==> src/rtl/ama_riscv_perf_pkg.sv <==
// Shared constants for the ama_riscv performance-counter unit: register map, CTRL bits, counter indices.
package ama_riscv_perf_pkg;

  localparam int ADDR_CTRL       = 0;
  localparam int ADDR_OVF        = 1;
  localparam int ADDR_CYC_LO     = 2;
  localparam int ADDR_INSTRET_LO = 4;
  localparam int ADDR_EVT_BASE   = 6;

  localparam int CTRL_EN  = 0;
  localparam int CTRL_FRZ = 1;
  localparam int CTRL_CLR = 2;

  typedef enum logic [3:0] {
    CNT_CYCLE   = 4'd0,
    CNT_INSTRET = 4'd1,
    CNT_EVT0    = 4'd2,
    CNT_EVT1    = 4'd3,
    CNT_EVT2    = 4'd4,
    CNT_EVT3    = 4'd5,
    CNT_EVT4    = 4'd6,
    CNT_EVT5    = 4'd7,
    CNT_EVT6    = 4'd8,
    CNT_EVT7    = 4'd9
  } cnt_idx_e;

  // Counters sit in lo/hi pairs starting at the cycle counter, so index maps linearly to address.
  function automatic int cnt_lo_addr(input int idx);
    return ADDR_CYC_LO + 2 * idx;
  endfunction

endpackage

==> src/rtl/ama_riscv_perf_ctr.sv <==
// One CNT_W-bit performance counter with clear, per-half preload and wrap detection.
// Priority clr > preload > inc; ovf_set is a combinational pulse in the cycle the wrap is taken.
module ama_riscv_perf_ctr
  import ama_riscv_perf_pkg::*;
#(
  parameter int CNT_W = 64
) (
  input  logic             clk,
  input  logic             rst_n,
  input  logic             inc,
  input  logic             clr,
  input  logic             ld_lo,
  input  logic             ld_hi,
  input  logic [31:0]      wdata,
  output logic [CNT_W-1:0] value,
  output logic             ovf_set
);

  localparam int HI_W = CNT_W - 32;

  logic [CNT_W-1:0] cnt;

  always_ff @(posedge clk or negedge rst_n) begin
    if (!rst_n) begin
      cnt <= '0;
    end else if (clr) begin
      cnt <= '0;
    end else if (ld_lo) begin
      cnt[31:0] <= wdata;
    end else if (ld_hi) begin
      cnt[CNT_W-1:32] <= wdata[HI_W-1:0];
    end else if (inc) begin
      cnt <= cnt + CNT_W'(1);
    end
  end

  assign value   = cnt;
  assign ovf_set = inc && !clr && !ld_lo && !ld_hi && (&cnt);

endmodule

==> src/rtl/ama_riscv_perf_cnt.sv <==
// Cycle, instret and NUM_EVT event counters behind a word-addressed MMIO port.
// Reads answer one cycle later with no backpressure; lo reads latch the hi half into a shared shadow.
module ama_riscv_perf_cnt
  import ama_riscv_perf_pkg::*;
#(
  parameter int NUM_EVT = 4,
  parameter int CNT_W   = 64,
  parameter int ADDR_W  = 5
) (
  input  logic               clk,
  input  logic               rst_n,
  input  logic               inst_retired,
  input  logic [NUM_EVT-1:0] evt,
  input  logic               mmio_reset_cnt,
  input  logic               req_valid,
  input  logic               req_we,
  input  logic [ADDR_W-1:0]  req_addr,
  input  logic [31:0]        req_wdata,
  output logic               rsp_valid,
  output logic [31:0]        rsp_rdata
);

  localparam int NCNT = int'(CNT_EVT0) + NUM_EVT;
  localparam int HI_W = CNT_W - 32;

  logic             en, frz, active;
  logic             wr, rd, clr_all, ctrl_sel, ovf_sel;
  logic [NCNT-1:0]  inc_vec, ovf_set, ovf, ovf_w1c;
  logic [CNT_W-1:0] cnt_val [NCNT];
  logic [HI_W-1:0]  shadow, shadow_nxt;
  logic [31:0]      rd_data;

  assign wr       = req_valid && req_we;
  assign rd       = req_valid && !req_we;
  assign ctrl_sel = (req_addr == ADDR_W'(ADDR_CTRL));
  assign ovf_sel  = (req_addr == ADDR_W'(ADDR_OVF));
  assign active   = en && !frz;
  assign clr_all  = mmio_reset_cnt || (wr && ctrl_sel && req_wdata[CTRL_CLR]);
  assign inc_vec  = {evt & {NUM_EVT{active}}, active && inst_retired, active};
  assign ovf_w1c  = (wr && ovf_sel) ? req_wdata[NCNT-1:0] : '0;

  for (genvar i = 0; i < NCNT; i++) begin : g_ctr
    localparam logic [ADDR_W-1:0] LO_A = ADDR_W'(cnt_lo_addr(i));
    localparam logic [ADDR_W-1:0] HI_A = ADDR_W'(cnt_lo_addr(i) + 1);

    ama_riscv_perf_ctr #(.CNT_W(CNT_W)) u_ctr (
      .clk     (clk),
      .rst_n   (rst_n),
      .inc     (inc_vec[i]),
      .clr     (clr_all),
      .ld_lo   (wr && (req_addr == LO_A)),
      .ld_hi   (wr && (req_addr == HI_A)),
      .wdata   (req_wdata),
      .value   (cnt_val[i]),
      .ovf_set (ovf_set[i])
    );
  end

  always_ff @(posedge clk or negedge rst_n) begin
    if (!rst_n) begin
      en  <= 1'b1;
      frz <= 1'b0;
    end else if (wr && ctrl_sel) begin
      en  <= req_wdata[CTRL_EN];
      frz <= req_wdata[CTRL_FRZ];
    end
  end

  // A wrap in the same cycle as a W1C keeps the flag set.
  always_ff @(posedge clk or negedge rst_n) begin
    if (!rst_n) begin
      ovf <= '0;
    end else if (clr_all) begin
      ovf <= '0;
    end else begin
      ovf <= (ovf & ~ovf_w1c) | ovf_set;
    end
  end

  always_comb begin
    rd_data    = '0;
    shadow_nxt = shadow;
    if (ctrl_sel) begin
      rd_data = 32'({frz, en});
    end else if (ovf_sel) begin
      rd_data = 32'(ovf);
    end
    for (int i = 0; i < NCNT; i++) begin
      if (req_addr == ADDR_W'(cnt_lo_addr(i))) begin
        rd_data    = cnt_val[i][31:0];
        shadow_nxt = cnt_val[i][CNT_W-1:32];
      end
      if (req_addr == ADDR_W'(cnt_lo_addr(i) + 1)) begin
        rd_data = 32'(shadow);
      end
    end
  end

  always_ff @(posedge clk or negedge rst_n) begin
    if (!rst_n) begin
      shadow    <= '0;
      rsp_valid <= 1'b0;
      rsp_rdata <= '0;
    end else begin
      rsp_valid <= rd;
      if (rd) begin
        shadow    <= shadow_nxt;
        rsp_rdata <= rd_data;
      end
    end
  end

endmodule
==> config.mk <==
export PLATFORM = ihp-sg13g2
export DESIGN_NAME = ama_riscv_perf_cnt
export DESIGN_NICKNAME = d
export VERILOG_FILES = /design/src/rtl/ama_riscv_perf_pkg.sv /design/src/rtl/ama_riscv_perf_ctr.sv /design/src/rtl/ama_riscv_perf_cnt.sv
export SDC_FILE = /design/constraint.sdc
export NUM_CORES = 2
export LEC_CHECK = 0
export ABC_AREA = 1
export BUFFER_PORTS_ARGS = -buffer_cell sg13g2_buf_2
export CAP_MARGIN = 10
export CORE_MARGIN = 20
export CORE_UTILIZATION = 35
export DETAILED_ROUTE_END_ITERATION = 10
export PLACE_DENSITY_LB_ADDON = 0.08
export SYNTH_ARGS = -nofsm -noshare
export SYNTH_HDL_FRONTEND = slang
export SYNTH_SLANG_ARGS = --single-unit
export TNS_END_PERCENT = 1
==> constraint.sdc <==
create_clock -name clk -period 3.3 [get_ports clk]
set_input_delay 0.99 -clock clk [delete_from_list [all_inputs] [get_ports clk]]
set_output_delay 0.99 -clock clk [all_outputs]
set_load 0.01 [all_outputs]
==> ihp-sg13g2_excerpts/config.mk <==
# Some lines of ihp-sg13g2/config.mk
# A value set with ?= is a default, which the design's own settings replace.
export DONT_USE_CELLS += \
sg13g2_lgcp_1 \
sg13g2_sighold \
sg13g2_slgcp_1 \
sg13g2_dfrbp_2
export IO_PLACER_V ?= Metal2
export IO_PLACER_H ?= Metal3
export MIN_ROUTING_LAYER    ?= Metal2
export MAX_ROUTING_LAYER    ?= Metal5
==> ihp-sg13g2_excerpts/tech.lef <==
# Some lines of ihp-sg13g2/lef/sg13g2_tech.lef
LAYER Metal1
  TYPE ROUTING ;
  DIRECTION HORIZONTAL ;
  PITCH 0.42 ;
  WIDTH 0.16 ;
END Metal1
LAYER Metal2
  TYPE ROUTING ;
  DIRECTION VERTICAL ;
  PITCH 0.48 ;
  WIDTH 0.20 ;
END Metal2
LAYER Metal3
  TYPE ROUTING ;
  DIRECTION HORIZONTAL ;
  PITCH 0.42 ;
  WIDTH 0.20 ;
END Metal3
LAYER Metal4
  TYPE ROUTING ;
  DIRECTION VERTICAL ;
  PITCH 0.48 ;
  WIDTH 0.20 ;
END Metal4
LAYER Metal5
  TYPE ROUTING ;
  DIRECTION HORIZONTAL ;
  PITCH 0.42 ;
  WIDTH 0.20 ;
END Metal5
# Some lines of ihp-sg13g2/lef/sg13g2_stdcell.lef
SITE CoreSite
  CLASS CORE ;
  SIZE 0.48 BY 3.78 ;
END CoreSite
==> ihp-sg13g2_excerpts/setRC.tcl <==
# Some lines of ihp-sg13g2/setRC.tcl
# kohm/um and pF/um, for estimates until the routed wires are extracted.
set_layer_rc -layer Metal2 -resistance 2.53519E-03 -capacitance 1.69121E-04
set_layer_rc -layer Metal3 -resistance 1.54329E-03 -capacitance 1.82832E-04
set_layer_rc -layer Metal4 -resistance 6.31424E-04 -capacitance 1.66454E-04
set_layer_rc -layer Metal5 -resistance 6.84051E-04 -capacitance 8.57431E-05
set_wire_rc -signal -resistance 2.07259E-03 -capacitance 1.73072E-04
set_wire_rc -clock -resistance 2.48603E-03 -capacitance 1.44812E-04
==> ihp-sg13g2_excerpts/cells.lib <==
/* Excerpt of the cell library that the flow read, with its values unchanged. It holds, for a
   selection of cell families, the type with the most instances after synthesis. Some cells of the
   worst setup path after layout are included. Some of that path's arcs have their delay table, with
   only the index points near the path's slews and loads. Further tables are examples, with their
   first few index points only. Everything else is left out. */
/* ihp-sg13g2/lib/sg13g2_stdcell_typ_1p20V_25C.lib */
library (sg13g2_stdcell_typ_1p20V_25C) {
  delay_model : table_lookup;
  capacitive_load_unit (1,pf);
  leakage_power_unit : "1pW";
  time_unit : "1ns";
  voltage_unit : "1V";
  nom_temperature : 25;
  nom_voltage : 1.2;
  operating_conditions (sg13g2_stdcell_typ_1p20V_25C) {
    process : 1;
    temperature : 25;
    voltage : 1.2;
  }
  power_lut_template (POWER_7x7ds1) {
    variable_1 : input_transition_time;
    variable_2 : total_output_net_capacitance;
  }
  lu_table_template (TIMING_DELAY_7x7ds1) {
    variable_1 : input_net_transition;
    variable_2 : total_output_net_capacitance;
  }
  cell (sg13g2_a21oi_1) {
    area : 9.072;
    cell_leakage_power : 114.477;
    pin (Y) {
      direction : "output";
      function : "!((A1*A2)+B1)";
      timing () {
        related_pin : "A1";
        timing_sense : negative_unate;
        timing_type : combinational;
        cell_fall (TIMING_DELAY_7x7ds1) {
          index_1 ("0.0186, 0.0966");
          index_2 ("0.001, 0.0234, 0.039");
          values ( \
            "0.0394872, 0.134277, 0.198303", \
            "0.0686326, 0.176287, 0.240891" \
          );
        }
      }
      internal_power () {
        related_pin : "B1";
        rise_power (POWER_7x7ds1) {
          index_1 ("0.0186, 0.0966, 0.174");
          index_2 ("0.001, 0.0234");
          values ( \
            "0.00220478, 0.00264468", \
            "0.00214634, 0.00240001", \
            "0.00229774, 0.00232475" \
          );
        }
      }
    }
    pin (A1) {
      direction : "input";
      capacitance : 0.00301392;
    }
    pin (A2) {
      direction : "input";
      capacitance : 0.00304949;
    }
    pin (B1) {
      direction : "input";
      capacitance : 0.00287829;
    }
  }
  cell (sg13g2_buf_1) {
    area : 7.2576;
    pin (X) {
      direction : "output";
      function : "A";
      timing () {
        related_pin : "A";
        timing_sense : positive_unate;
        timing_type : combinational;
        cell_fall (TIMING_DELAY_7x7ds1) {
          index_1 ("0.0966, 0.174");
          index_2 ("0.001, 0.0234, 0.039");
          values ( \
            "0.0854813, 0.142136, 0.177085", \
            "0.105421, 0.163464, 0.198522" \
          );
        }
      }
    }
    pin (A) {
      direction : "input";
      capacitance : 0.00226339;
    }
  }
  cell (sg13g2_dfrbpq_1) {
    area : 48.9888;
    pin (Q) {
      direction : "output";
      function : "IQ";
      timing () {
        related_pin : "CLK";
        timing_sense : non_unate;
        timing_type : rising_edge;
        cell_rise (TIMING_DELAY_7x7ds1) {
          index_1 ("0.0186, 0.0966, 0.174");
          index_2 ("0.001, 0.0234");
          values ( \
            "0.156312, 0.221556", \
            "0.193883, 0.259702", \
            "0.219552, 0.28525" \
          );
        }
      }
    }
    pin (CLK) {
      direction : "input";
      capacitance : 0.00276968;
    }
    pin (D) {
      direction : "input";
      capacitance : 0.00141962;
    }
    pin (RESET_B) {
      direction : "input";
      capacitance : 0.00508666;
    }
    ff (IQ,IQN) {
      clear : "RESET_B'";
      clocked_on : "CLK";
      next_state : "D";
    }
  }
  cell (sg13g2_inv_1) {
    area : 5.4432;
    cell_leakage_power : 63.0032;
    pin (Y) {
      direction : "output";
      function : "!(A)";
    }
    pin (A) {
      direction : "input";
      capacitance : 0.00286745;
    }
  }
  cell (sg13g2_nand2_1) {
    area : 7.2576;
    cell_leakage_power : 81.2456;
    pin (Y) {
      direction : "output";
      function : "!(A*B)";
    }
    pin (A) {
      direction : "input";
      capacitance : 0.00288593;
    }
    pin (B) {
      direction : "input";
      capacitance : 0.00297812;
    }
  }
  cell (sg13g2_nand2_2) {
    area : 10.8864;
    pin (Y) {
      direction : "output";
      function : "!(A*B)";
      timing () {
        related_pin : "A";
        timing_sense : negative_unate;
        timing_type : combinational;
        cell_fall (TIMING_DELAY_7x7ds1) {
          index_1 ("0.0186, 0.0966, 0.174, 0.3294");
          index_2 ("0.001, 0.0468, 0.078");
          values ( \
            "0.027759, 0.128487, 0.194985", \
            "0.0486642, 0.169885, 0.237191", \
            "0.0604594, 0.205843, 0.277278", \
            "0.0763355, 0.262417, 0.345925" \
          );
        }
      }
    }
    pin (A) {
      direction : "input";
      capacitance : 0.00559162;
    }
    pin (B) {
      direction : "input";
      capacitance : 0.00571313;
    }
  }
  cell (sg13g2_nand3_1) {
    area : 9.072;
    pin (Y) {
      direction : "output";
      function : "!(A*B*C)";
      timing () {
        related_pin : "A";
        timing_sense : negative_unate;
        timing_type : combinational;
        cell_fall (TIMING_DELAY_7x7ds1) {
          index_1 ("0.0186, 0.0966, 0.174, 0.3294");
          index_2 ("0.001, 0.0234");
          values ( \
            "0.0439296, 0.180243", \
            "0.0694206, 0.217081", \
            "0.0856332, 0.252329", \
            "0.108146, 0.311207" \
          );
        }
      }
    }
    pin (A) {
      direction : "input";
      capacitance : 0.00287977;
    }
    pin (B) {
      direction : "input";
      capacitance : 0.00300949;
    }
    pin (C) {
      direction : "input";
      capacitance : 0.00297917;
    }
  }
  cell (sg13g2_nor2_2) {
    area : 10.8864;
    pin (Y) {
      direction : "output";
      function : "!(A+B)";
      timing () {
        related_pin : "B";
        timing_sense : negative_unate;
        timing_type : combinational;
        cell_rise (TIMING_DELAY_7x7ds1) {
          index_1 ("0.0186, 0.0966, 0.174");
          index_2 ("0.001, 0.0234");
          values ( \
            "0.0310609, 0.0993172", \
            "0.0515849, 0.133242", \
            "0.062146, 0.161613" \
          );
        }
      }
    }
    pin (A) {
      direction : "input";
      capacitance : 0.00580332;
    }
    pin (B) {
      direction : "input";
      capacitance : 0.00560432;
    }
  }
}
; ---- Yosys cells after proc, flatten, opt, wreduce, memory -nomap -nowiden
; Index checks and enable logic that the tools add are counted.
[word_totals]
regBits = 457
latch_bits = 0
ram_bits = 0
rom_bits = 0
in_bits = 47
out_inout_bits = 33
elab_cells = 203
mem_count = 0
[op_classes]
addsub = 6
multipliers = 0
n_div = 0
order_cmp = 0
eq_ne = 25
n_shift = 0
muxes = 58
bitwise = 4
reduce_logical = 92
[ops]
columns = operator, n
row1 = 2-to-1 mux 32 bit, 42
row2 = 2-to-1 mux 64 bit, 12
row3 = adder 64 x 1 -> 64 bit (second input constant), 6
row4 = AND reduction 64 bit, 6
row5 = logical AND 1 bit, 43
row6 = nonzero test 3 bit, 12
row7 = == test 5 x 4 -> 1 bit (second input constant), 6
row8 = AND reduction 2 bit, 13
row9 = 2-to-1 mux 6 bit, 4
row10 = == test 5 x 3 -> 1 bit (second input constant), 4
row11 = inequality test 3 x 1 -> 1 bit (second input constant), 6
row12 = zero test 1 bit, 15
row13 = inequality test 2 x 1 -> 1 bit (second input constant), 6
row14 = == test 5 x 2 -> 1 bit (second input constant), 2
row15 = AND 6 bit, 1
row16 = inverter 6 bit, 1
row17 = bitwise OR 6 bit, 1
row18 = nonzero test 6 bit, 1
row19 = == test 5 x 1 -> 1 bit (second input constant), 1
row20 = zero test 5 bit, 1
row21 = AND 4 bit, 1
row22 = logical OR 1 bit, 1

; ---- Depth between registers and ports, before layout
[logic_depth]
ltp_word = 15
ltp_mapped = 30
mapped_depth_nobuf = 29

; ---- By module
; From an unflattened synthesis, not the netlist that was laid out.
[unflattened]
hier_cells = 4914
area_unflattened_um2 = 60118.1
[modules_own_cells]
columns = module, instances, cells_each, area_per_inst_um2, seq_area_each_um2
row1 = ama_riscv_perf_ctr, 6, 636, 7876.9, 3135.3
row2 = ama_riscv_perf_cnt, 1, 1098, 12856.6, 3576.2

; ---- Least setup slack after synthesis
; No wires, ideal clock.
[synth_path]
path_kind = reg-to-reg
start = reg g_ctr[0].u_ctr.cnt[0]
end = reg g_ctr[0].u_ctr.cnt[60]
setup_ns = 0.124
t_arrival_ns = 2.698
t_required_ns = 3.176
slack_ns = 0.477
stages_incl_launch_ff = 24
path_buffers = 4
period_less_slack_ns = 2.823
path_cell_list = dfrbpq_1 buf_16 nand3_1 nor3_2 nand4_1 nor3_2 nand4_1 buf_4 nor3_2 nand4_1 buf_4 nor3_2 nand4_1 nor3_2 nand4_1 buf_4 nor3_2 nand3_1 nor2_2 nand2_2 nor2_2 nand2_2 o21ai_1 a21oi_2
[synth_via]
elab_chain_len = 5
[synth_rtl]
columns = element, line_no
row1 = start: declaration, ama_riscv_perf_ctr.sv:21  ; logic [CNT_W-1:0] cnt;
row2 = start signal: assignment, ama_riscv_perf_ctr.sv:29  ; cnt[31:0] <= wdata;
row3 = start signal: indexed assignment, ama_riscv_perf_ctr.sv:31  ; cnt[CNT_W-1:32] <= wdata[HI_W-1:0];
row4 = start signal: assignment, ama_riscv_perf_ctr.sv:33  ; cnt <= cnt + CNT_W'(1);
row5 = adder 64 x 1 -> 64 bit, ama_riscv_perf_ctr.sv:33
row6 = 2-to-1 mux 64 bit, ama_riscv_perf_ctr.sv:32  ; end else if (inc) begin
row7 = 2-to-1 mux 32 bit, ama_riscv_perf_ctr.sv:30  ; end else if (ld_hi) begin
row8 = 2-to-1 mux 32 bit, ama_riscv_perf_ctr.sv:28  ; end else if (ld_lo) begin
row9 = 2-to-1 mux 64 bit, ama_riscv_perf_ctr.sv:26  ; end else if (clr) begin
; No other way between the ends. The select of a mux whose other input is x is not followed.
; A chain may end at the register's enable or synchronous reset.

; ---- Worst setup path after layout
[layout_path]
start = reg g_ctr[2].u_ctr.cnt[1]
end = reg g_ctr[2].u_ctr.cnt[61]
[layout_via]
elab_chain_len = 5
[layout_rtl]
columns = element, line_no
row1 = start: declaration, ama_riscv_perf_ctr.sv:21
row2 = start signal: assignment, ama_riscv_perf_ctr.sv:29
row3 = start signal: indexed assignment, ama_riscv_perf_ctr.sv:31
row4 = start signal: assignment, ama_riscv_perf_ctr.sv:33
row5 = adder 64 x 1 -> 64 bit, ama_riscv_perf_ctr.sv:33
row6 = 2-to-1 mux 64 bit, ama_riscv_perf_ctr.sv:32
row7 = 2-to-1 mux 32 bit, ama_riscv_perf_ctr.sv:30
row8 = 2-to-1 mux 32 bit, ama_riscv_perf_ctr.sv:28
row9 = 2-to-1 mux 64 bit, ama_riscv_perf_ctr.sv:26
; No other way between the ends. The select of a mux whose other input is x is not followed.

; ---- The excerpt's cells in the synthesized netlist
[synth_cells_by_type]
columns = cell, n, total_area_um2
row1 = nand2_1, 686, 4978.7
row2 = inv_1, 592, 3222.4
row3 = a21oi_1, 555, 5035.0
row4 = dfrbpq_1, 457, 22387.9
row5 = nand3_1, 368, 3338.5
row6 = buf_1, 357, 2591.0
row7 = nand2_2, 23, 250.4
row8 = nor2_2, 22, 239.5
row9 = other types (26), 1461, 14805.8
row10 = all cells, 4521, 56849.0

; ---- Cell delays on the worst setup path of the routed design
; Loads are pin plus wire capacitance. Wire resistance can move a delay away from a plain table lookup.
[layout_launch]
path_kind = reg-to-reg
launch_clk_at_ns = 0.3344
[layout_path_arcs]
columns = cell, arc, edge_in_out, input_wire_delay_ns, input_slew_ns, fanout, load_pF, arc_delay_ns
row1 = dfrbpq_1, CLK to Q, rise to rise, 0.0000, 0.0252, 3, 0.0145, 0.1987
row2 = nand2_2, A to Y, rise to fall, 0.0001, 0.0671, 3, 0.0156, 0.0768
row3 = nor2_2, B to Y, fall to rise, 0.0001, 0.0632, 3, 0.0198, 0.1064
row4 = nand2_2, A to Y, rise to fall, 0.0002, 0.1016, 3, 0.0156, 0.0885
row5 = nor2_2, B to Y, fall to rise, 0.0002, 0.0686, 2, 0.0102, 0.0759
row6 = nand2_2, A to Y, rise to fall, 0.0000, 0.0653, 3, 0.0164, 0.0782
row7 = nor2_2, B to Y, fall to rise, 0.0002, 0.0671, 2, 0.0104, 0.0761
row8 = nand2_2, A to Y, rise to fall, 0.0000, 0.0658, 2, 0.0109, 0.0648
row9 = nor2_2, B to Y, fall to rise, 0.0001, 0.0504, 2, 0.0118, 0.0748
row10 = nand2_2, A to Y, rise to fall, 0.0001, 0.0683, 3, 0.0135, 0.0720
row11 = nor2_2, B to Y, fall to rise, 0.0001, 0.0654, 2, 0.0106, 0.0761
row12 = nand2_2, A to Y, rise to fall, 0.0001, 0.0662, 4, 0.0170, 0.0799
row13 = [8 not listed], --, --, --, --, --, --, --
row14 = nor3_2, C to Y, fall to rise, 0.0001, 0.1142, 3, 0.0185, 0.1557
row15 = nand4_1, A to Y, rise to fall, 0.0003, 0.1560, 1, 0.0037, 0.1216
row16 = buf_2, A to X, fall to fall, 0.0000, 0.1106, 2, 0.0152, 0.1211
row17 = nor2_1, B to Y, fall to rise, 0.0004, 0.0378, 3, 0.0122, 0.1089
row18 = nand3_1, A to Y, rise to fall, 0.0001, 0.1193, 2, 0.0162, 0.1778
row19 = buf_1, A to X, fall to fall, 0.0003, 0.1623, 3, 0.0136, 0.1348
row20 = nor2_2, B to Y, fall to rise, 0.0001, 0.0534, 3, 0.0127, 0.0788
row21 = nand2_1, A to Y, rise to fall, 0.0001, 0.0726, 2, 0.0078, 0.0784
row22 = nor2b_1, A to Y, fall to rise, 0.0000, 0.0626, 1, 0.0036, 0.0643
row23 = nand3_1, A to Y, rise to fall, 0.0000, 0.0553, 1, 0.0040, 0.0750
row24 = nand3_1, A to Y, fall to rise, 0.0000, 0.0651, 1, 0.0035, 0.0481
row25 = a21oi_1, A1 to Y, rise to fall, 0.0000, 0.0562, 1, 0.0020, 0.0580
[layout_path_end]
t_arrival_ns = 3.4213
t_required_ns = 3.5180
slack_ns = 0.0967

==> metrics <==
status finished, violations left; violated checks max-fanout violations; drt first pass iters 5; Hold WC Path Type reg -> reg; share of the synthesized area in the top cell type 39.4%; sequential fraction of the synthesis area 39.4%; Design Area, Final 0.0639 mm2; Final Hold Vio Count 0; number of global-route vias before repair 33400; CP Buf/Inv Count 2; GR Overflow Total 0; well tap count 0; crit path time final 3.20 ns; Synth area leaders dfrbpq_1 (39%), a21oi_1 (8.9%), nand2_1 (8.8%); Worst Hold Endpoint rsp_rdata[23]$_DFFE_PN0P_; ant diodes 0; worst hold stages 2; max-slew violation count 0; FF-to-FF Start g_ctr[2].u_ctr.value[1]$_DFFE_PN0P_; CORE AREA 0.160 mm2; gp weighted congestion 0.536; FMAX 0.312 GHz; WP data required 3.52 ns; Clock Latency Late Sink around 0.34 ns; WL final 203000 um; slowest stage cell, crit path dfrbpq_1; Final Skew 0.0140 ns; full die area 0.196 mm2; synthesized area per cell 12.6 um2; drt drc 0; Syn Inst Count approximately 4500; Worst Path Max Fanout 5; Row Count approximately 110; initial antenna violation count 2; #FFs+latches synth ~460; most common cell in the netlist nand2_1; Final period util 97.1%; ys flop type dfrbpq_1; Area growth, synth to finish 12.4%; Initial Util a little over a third; htree depth 4; FF-to-FF setup slack 0.1 ns; DP Wirelength about 170000 um; Worst Min Path Start rsp_rdata[23]$_DFFE_PN0P_; placed cell areas 0.0596 mm2; r2r endpoint g_ctr[2].u_ctr.value[61]$_DFFE_PN0P_; worst slew pin tran 0.559 ns; chip width 443 um; vias per cell 7.04; worst path arrival time ~3.4 ns; R2R depth 31; nets 5019; WL Metal2 97100 um; Metal3 wire len around 94000 um; Syn. warnings 1; routed length on Metal4 12300 um; GRT Total Usage 13.1%; Top delay family on crit path simple AND/OR/NAND/NOR gates; CTS max path bufs 3; share of post-route cells with drive strength above 1 9.12%; crit path kind reg -> reg; IO Port Bufs 79; Worst slew margin 77.7%; Yosys top cell by area dfrbpq_1; Mapped Area 0.0569 mm2; synth cell count leaders nand2_1 (686), inv_1 (592), a21oi_1 (555); P_leak approximately 6200 nW; via count 35100; Startpoint Class flop; RSZ-0062 raised after global routing true; Root Driver buf_16; Top Ports 80; max-fanout violation count 1; VDD IR max 0.0191 V; pin count of the biggest net entering global routing 17; antenna viol nets, final 0; Final Util 40.0%; nature of the critical path endpoint flop; Iter 0 DRT Violations between 2000 and 3000; first-pass GRT wire length 281000 um; clk sink count roughly 460; final setup fails 0; TritonCTS Buffers 75; power density cells 267 mW/mm2; crit path launch g_ctr[2].u_ctr.value[1]$_DFFE_PN0P_; post-synthesis net count 4568; WL/cell 40.8 um; die extent in y roughly 440 um; critical path's largest stage delay 0.20 ns; CTS tree built; cts-stage hold buffer count 0; max-cap violations 0; Synth cell types 34; clock slew at reported path FFs 0.03 ns
## state kept, by name (all words and copies together) (netlist names)
signal             cells
g_ctr.u_ctr.value    384
rsp_rdata             32
shadow                32
ovf                    6
en                     1
frz                    1
rsp_valid              1
## power by group
group | total [mW] | internal, mW | switching [mW]
clock network | 5.58 | 3.61 | 1.96
registers | 9.01 | 8.44 | 0.575
logic | 2.45 | 0.772 | 1.68
## tightest hold or removal path, cell delays in order (launching register included)
cell and delay [ns]:
dfrbpq_1 0.17, inv_1 0.03, a21oi_1 0.05
## cells by family after synthesis
family	Yosys count	synth area share, %
buffers and inverters	1021	12.0
multiplexers	2	0.0638
AND/OR/NAND/NOR	1782	26.5
XOR/XNOR	36	0.919
AO/OA/AOI/OAI	1223	21.1
flip-flops	457	39.4
## how the worst max path moves through the flow
stage | cells after the start | slack [ns] | endpoint
floorplan | 23 | 0.48 | g_ctr[0].u_ctr.value[60]$_DFFE_PN0P_
global placement | 18 | -0.11 | g_ctr[5].u_ctr.value[12]$_DFFE_PN0P_
detailed placement | 19 | -0.27 | g_ctr[5].u_ctr.value[52]$_DFFE_PN0P_
finish | 31 | 0.1 | g_ctr[2].u_ctr.value[61]$_DFFE_PN0P_
CTS | 23 | -0.02 | g_ctr[1].u_ctr.value[55]$_DFFE_PN0P_
global route | 28 | -0.20 | g_ctr[2].u_ctr.value[62]$_DFFE_PN0P_
## per-layer routing
layer   vias up  track usage (%)  share of wire, %
Metal5        -           0.0138              0.16
Metal4       35            0.342               6.1
Metal3     1430             21.8                46
Metal2    17000             31.0                48
Metal1    16600                -                 -
## layout by cell type, fill, tap and decap left out, types with 160 or more instances in the layout
master / instances
nand3_1: 368
o21ai_1: 205
inv_1: 592
buf_1: 584
nor2_1: 277
nand2_1: 674
a22oi_1: 425
dfrbpq_1: 454
a21oi_1: 554
buf_2: 160
## final cells by class
type | count | area [um2]
Sequential cell | 457 | 22400
Clock buffer | 82 | 3720
Multi-Input combinational cell | 3043 | 28100
Clock inverter | 1 | 5.44
Inverter | 622 | 3450
Timing Repair Buffer | 773 | 6250
Fill cell | 10500 | 95900
## per-stage QoR
step | cells | power, mW | hold WS (ns) | setup TNS (ns) | setup WS [ns]
floorplan | 4521 | 10.3 | 0.277 | 0 | 0.477
global placement | 4876 | 11.4 | 0.281 | -1.86 | -0.110
detailed placement | 4878 | 11.4 | 0.283 | -3.03 | -0.272
CTS | 4963 | 17.0 | 0.291 | -0.0631 | -0.0227
global route | 4978 | 17.6 | 0.299 | -4.63 | -0.199
finish | 4978 | 17.0 | 0.287 | 0 | 0.0967
## timing repair
| action | 4_1_cts | 5_1_grt |
|---|---|---|
| setup endpoints to repair | 18 | 146 |
| gates cloned | 0 | 0 |
| resized for setup | 3 | 93 |
| setup buffers | 2 | 15 |
| pin swaps | 3 | 20 |
(Power assumes the default switching activity.)
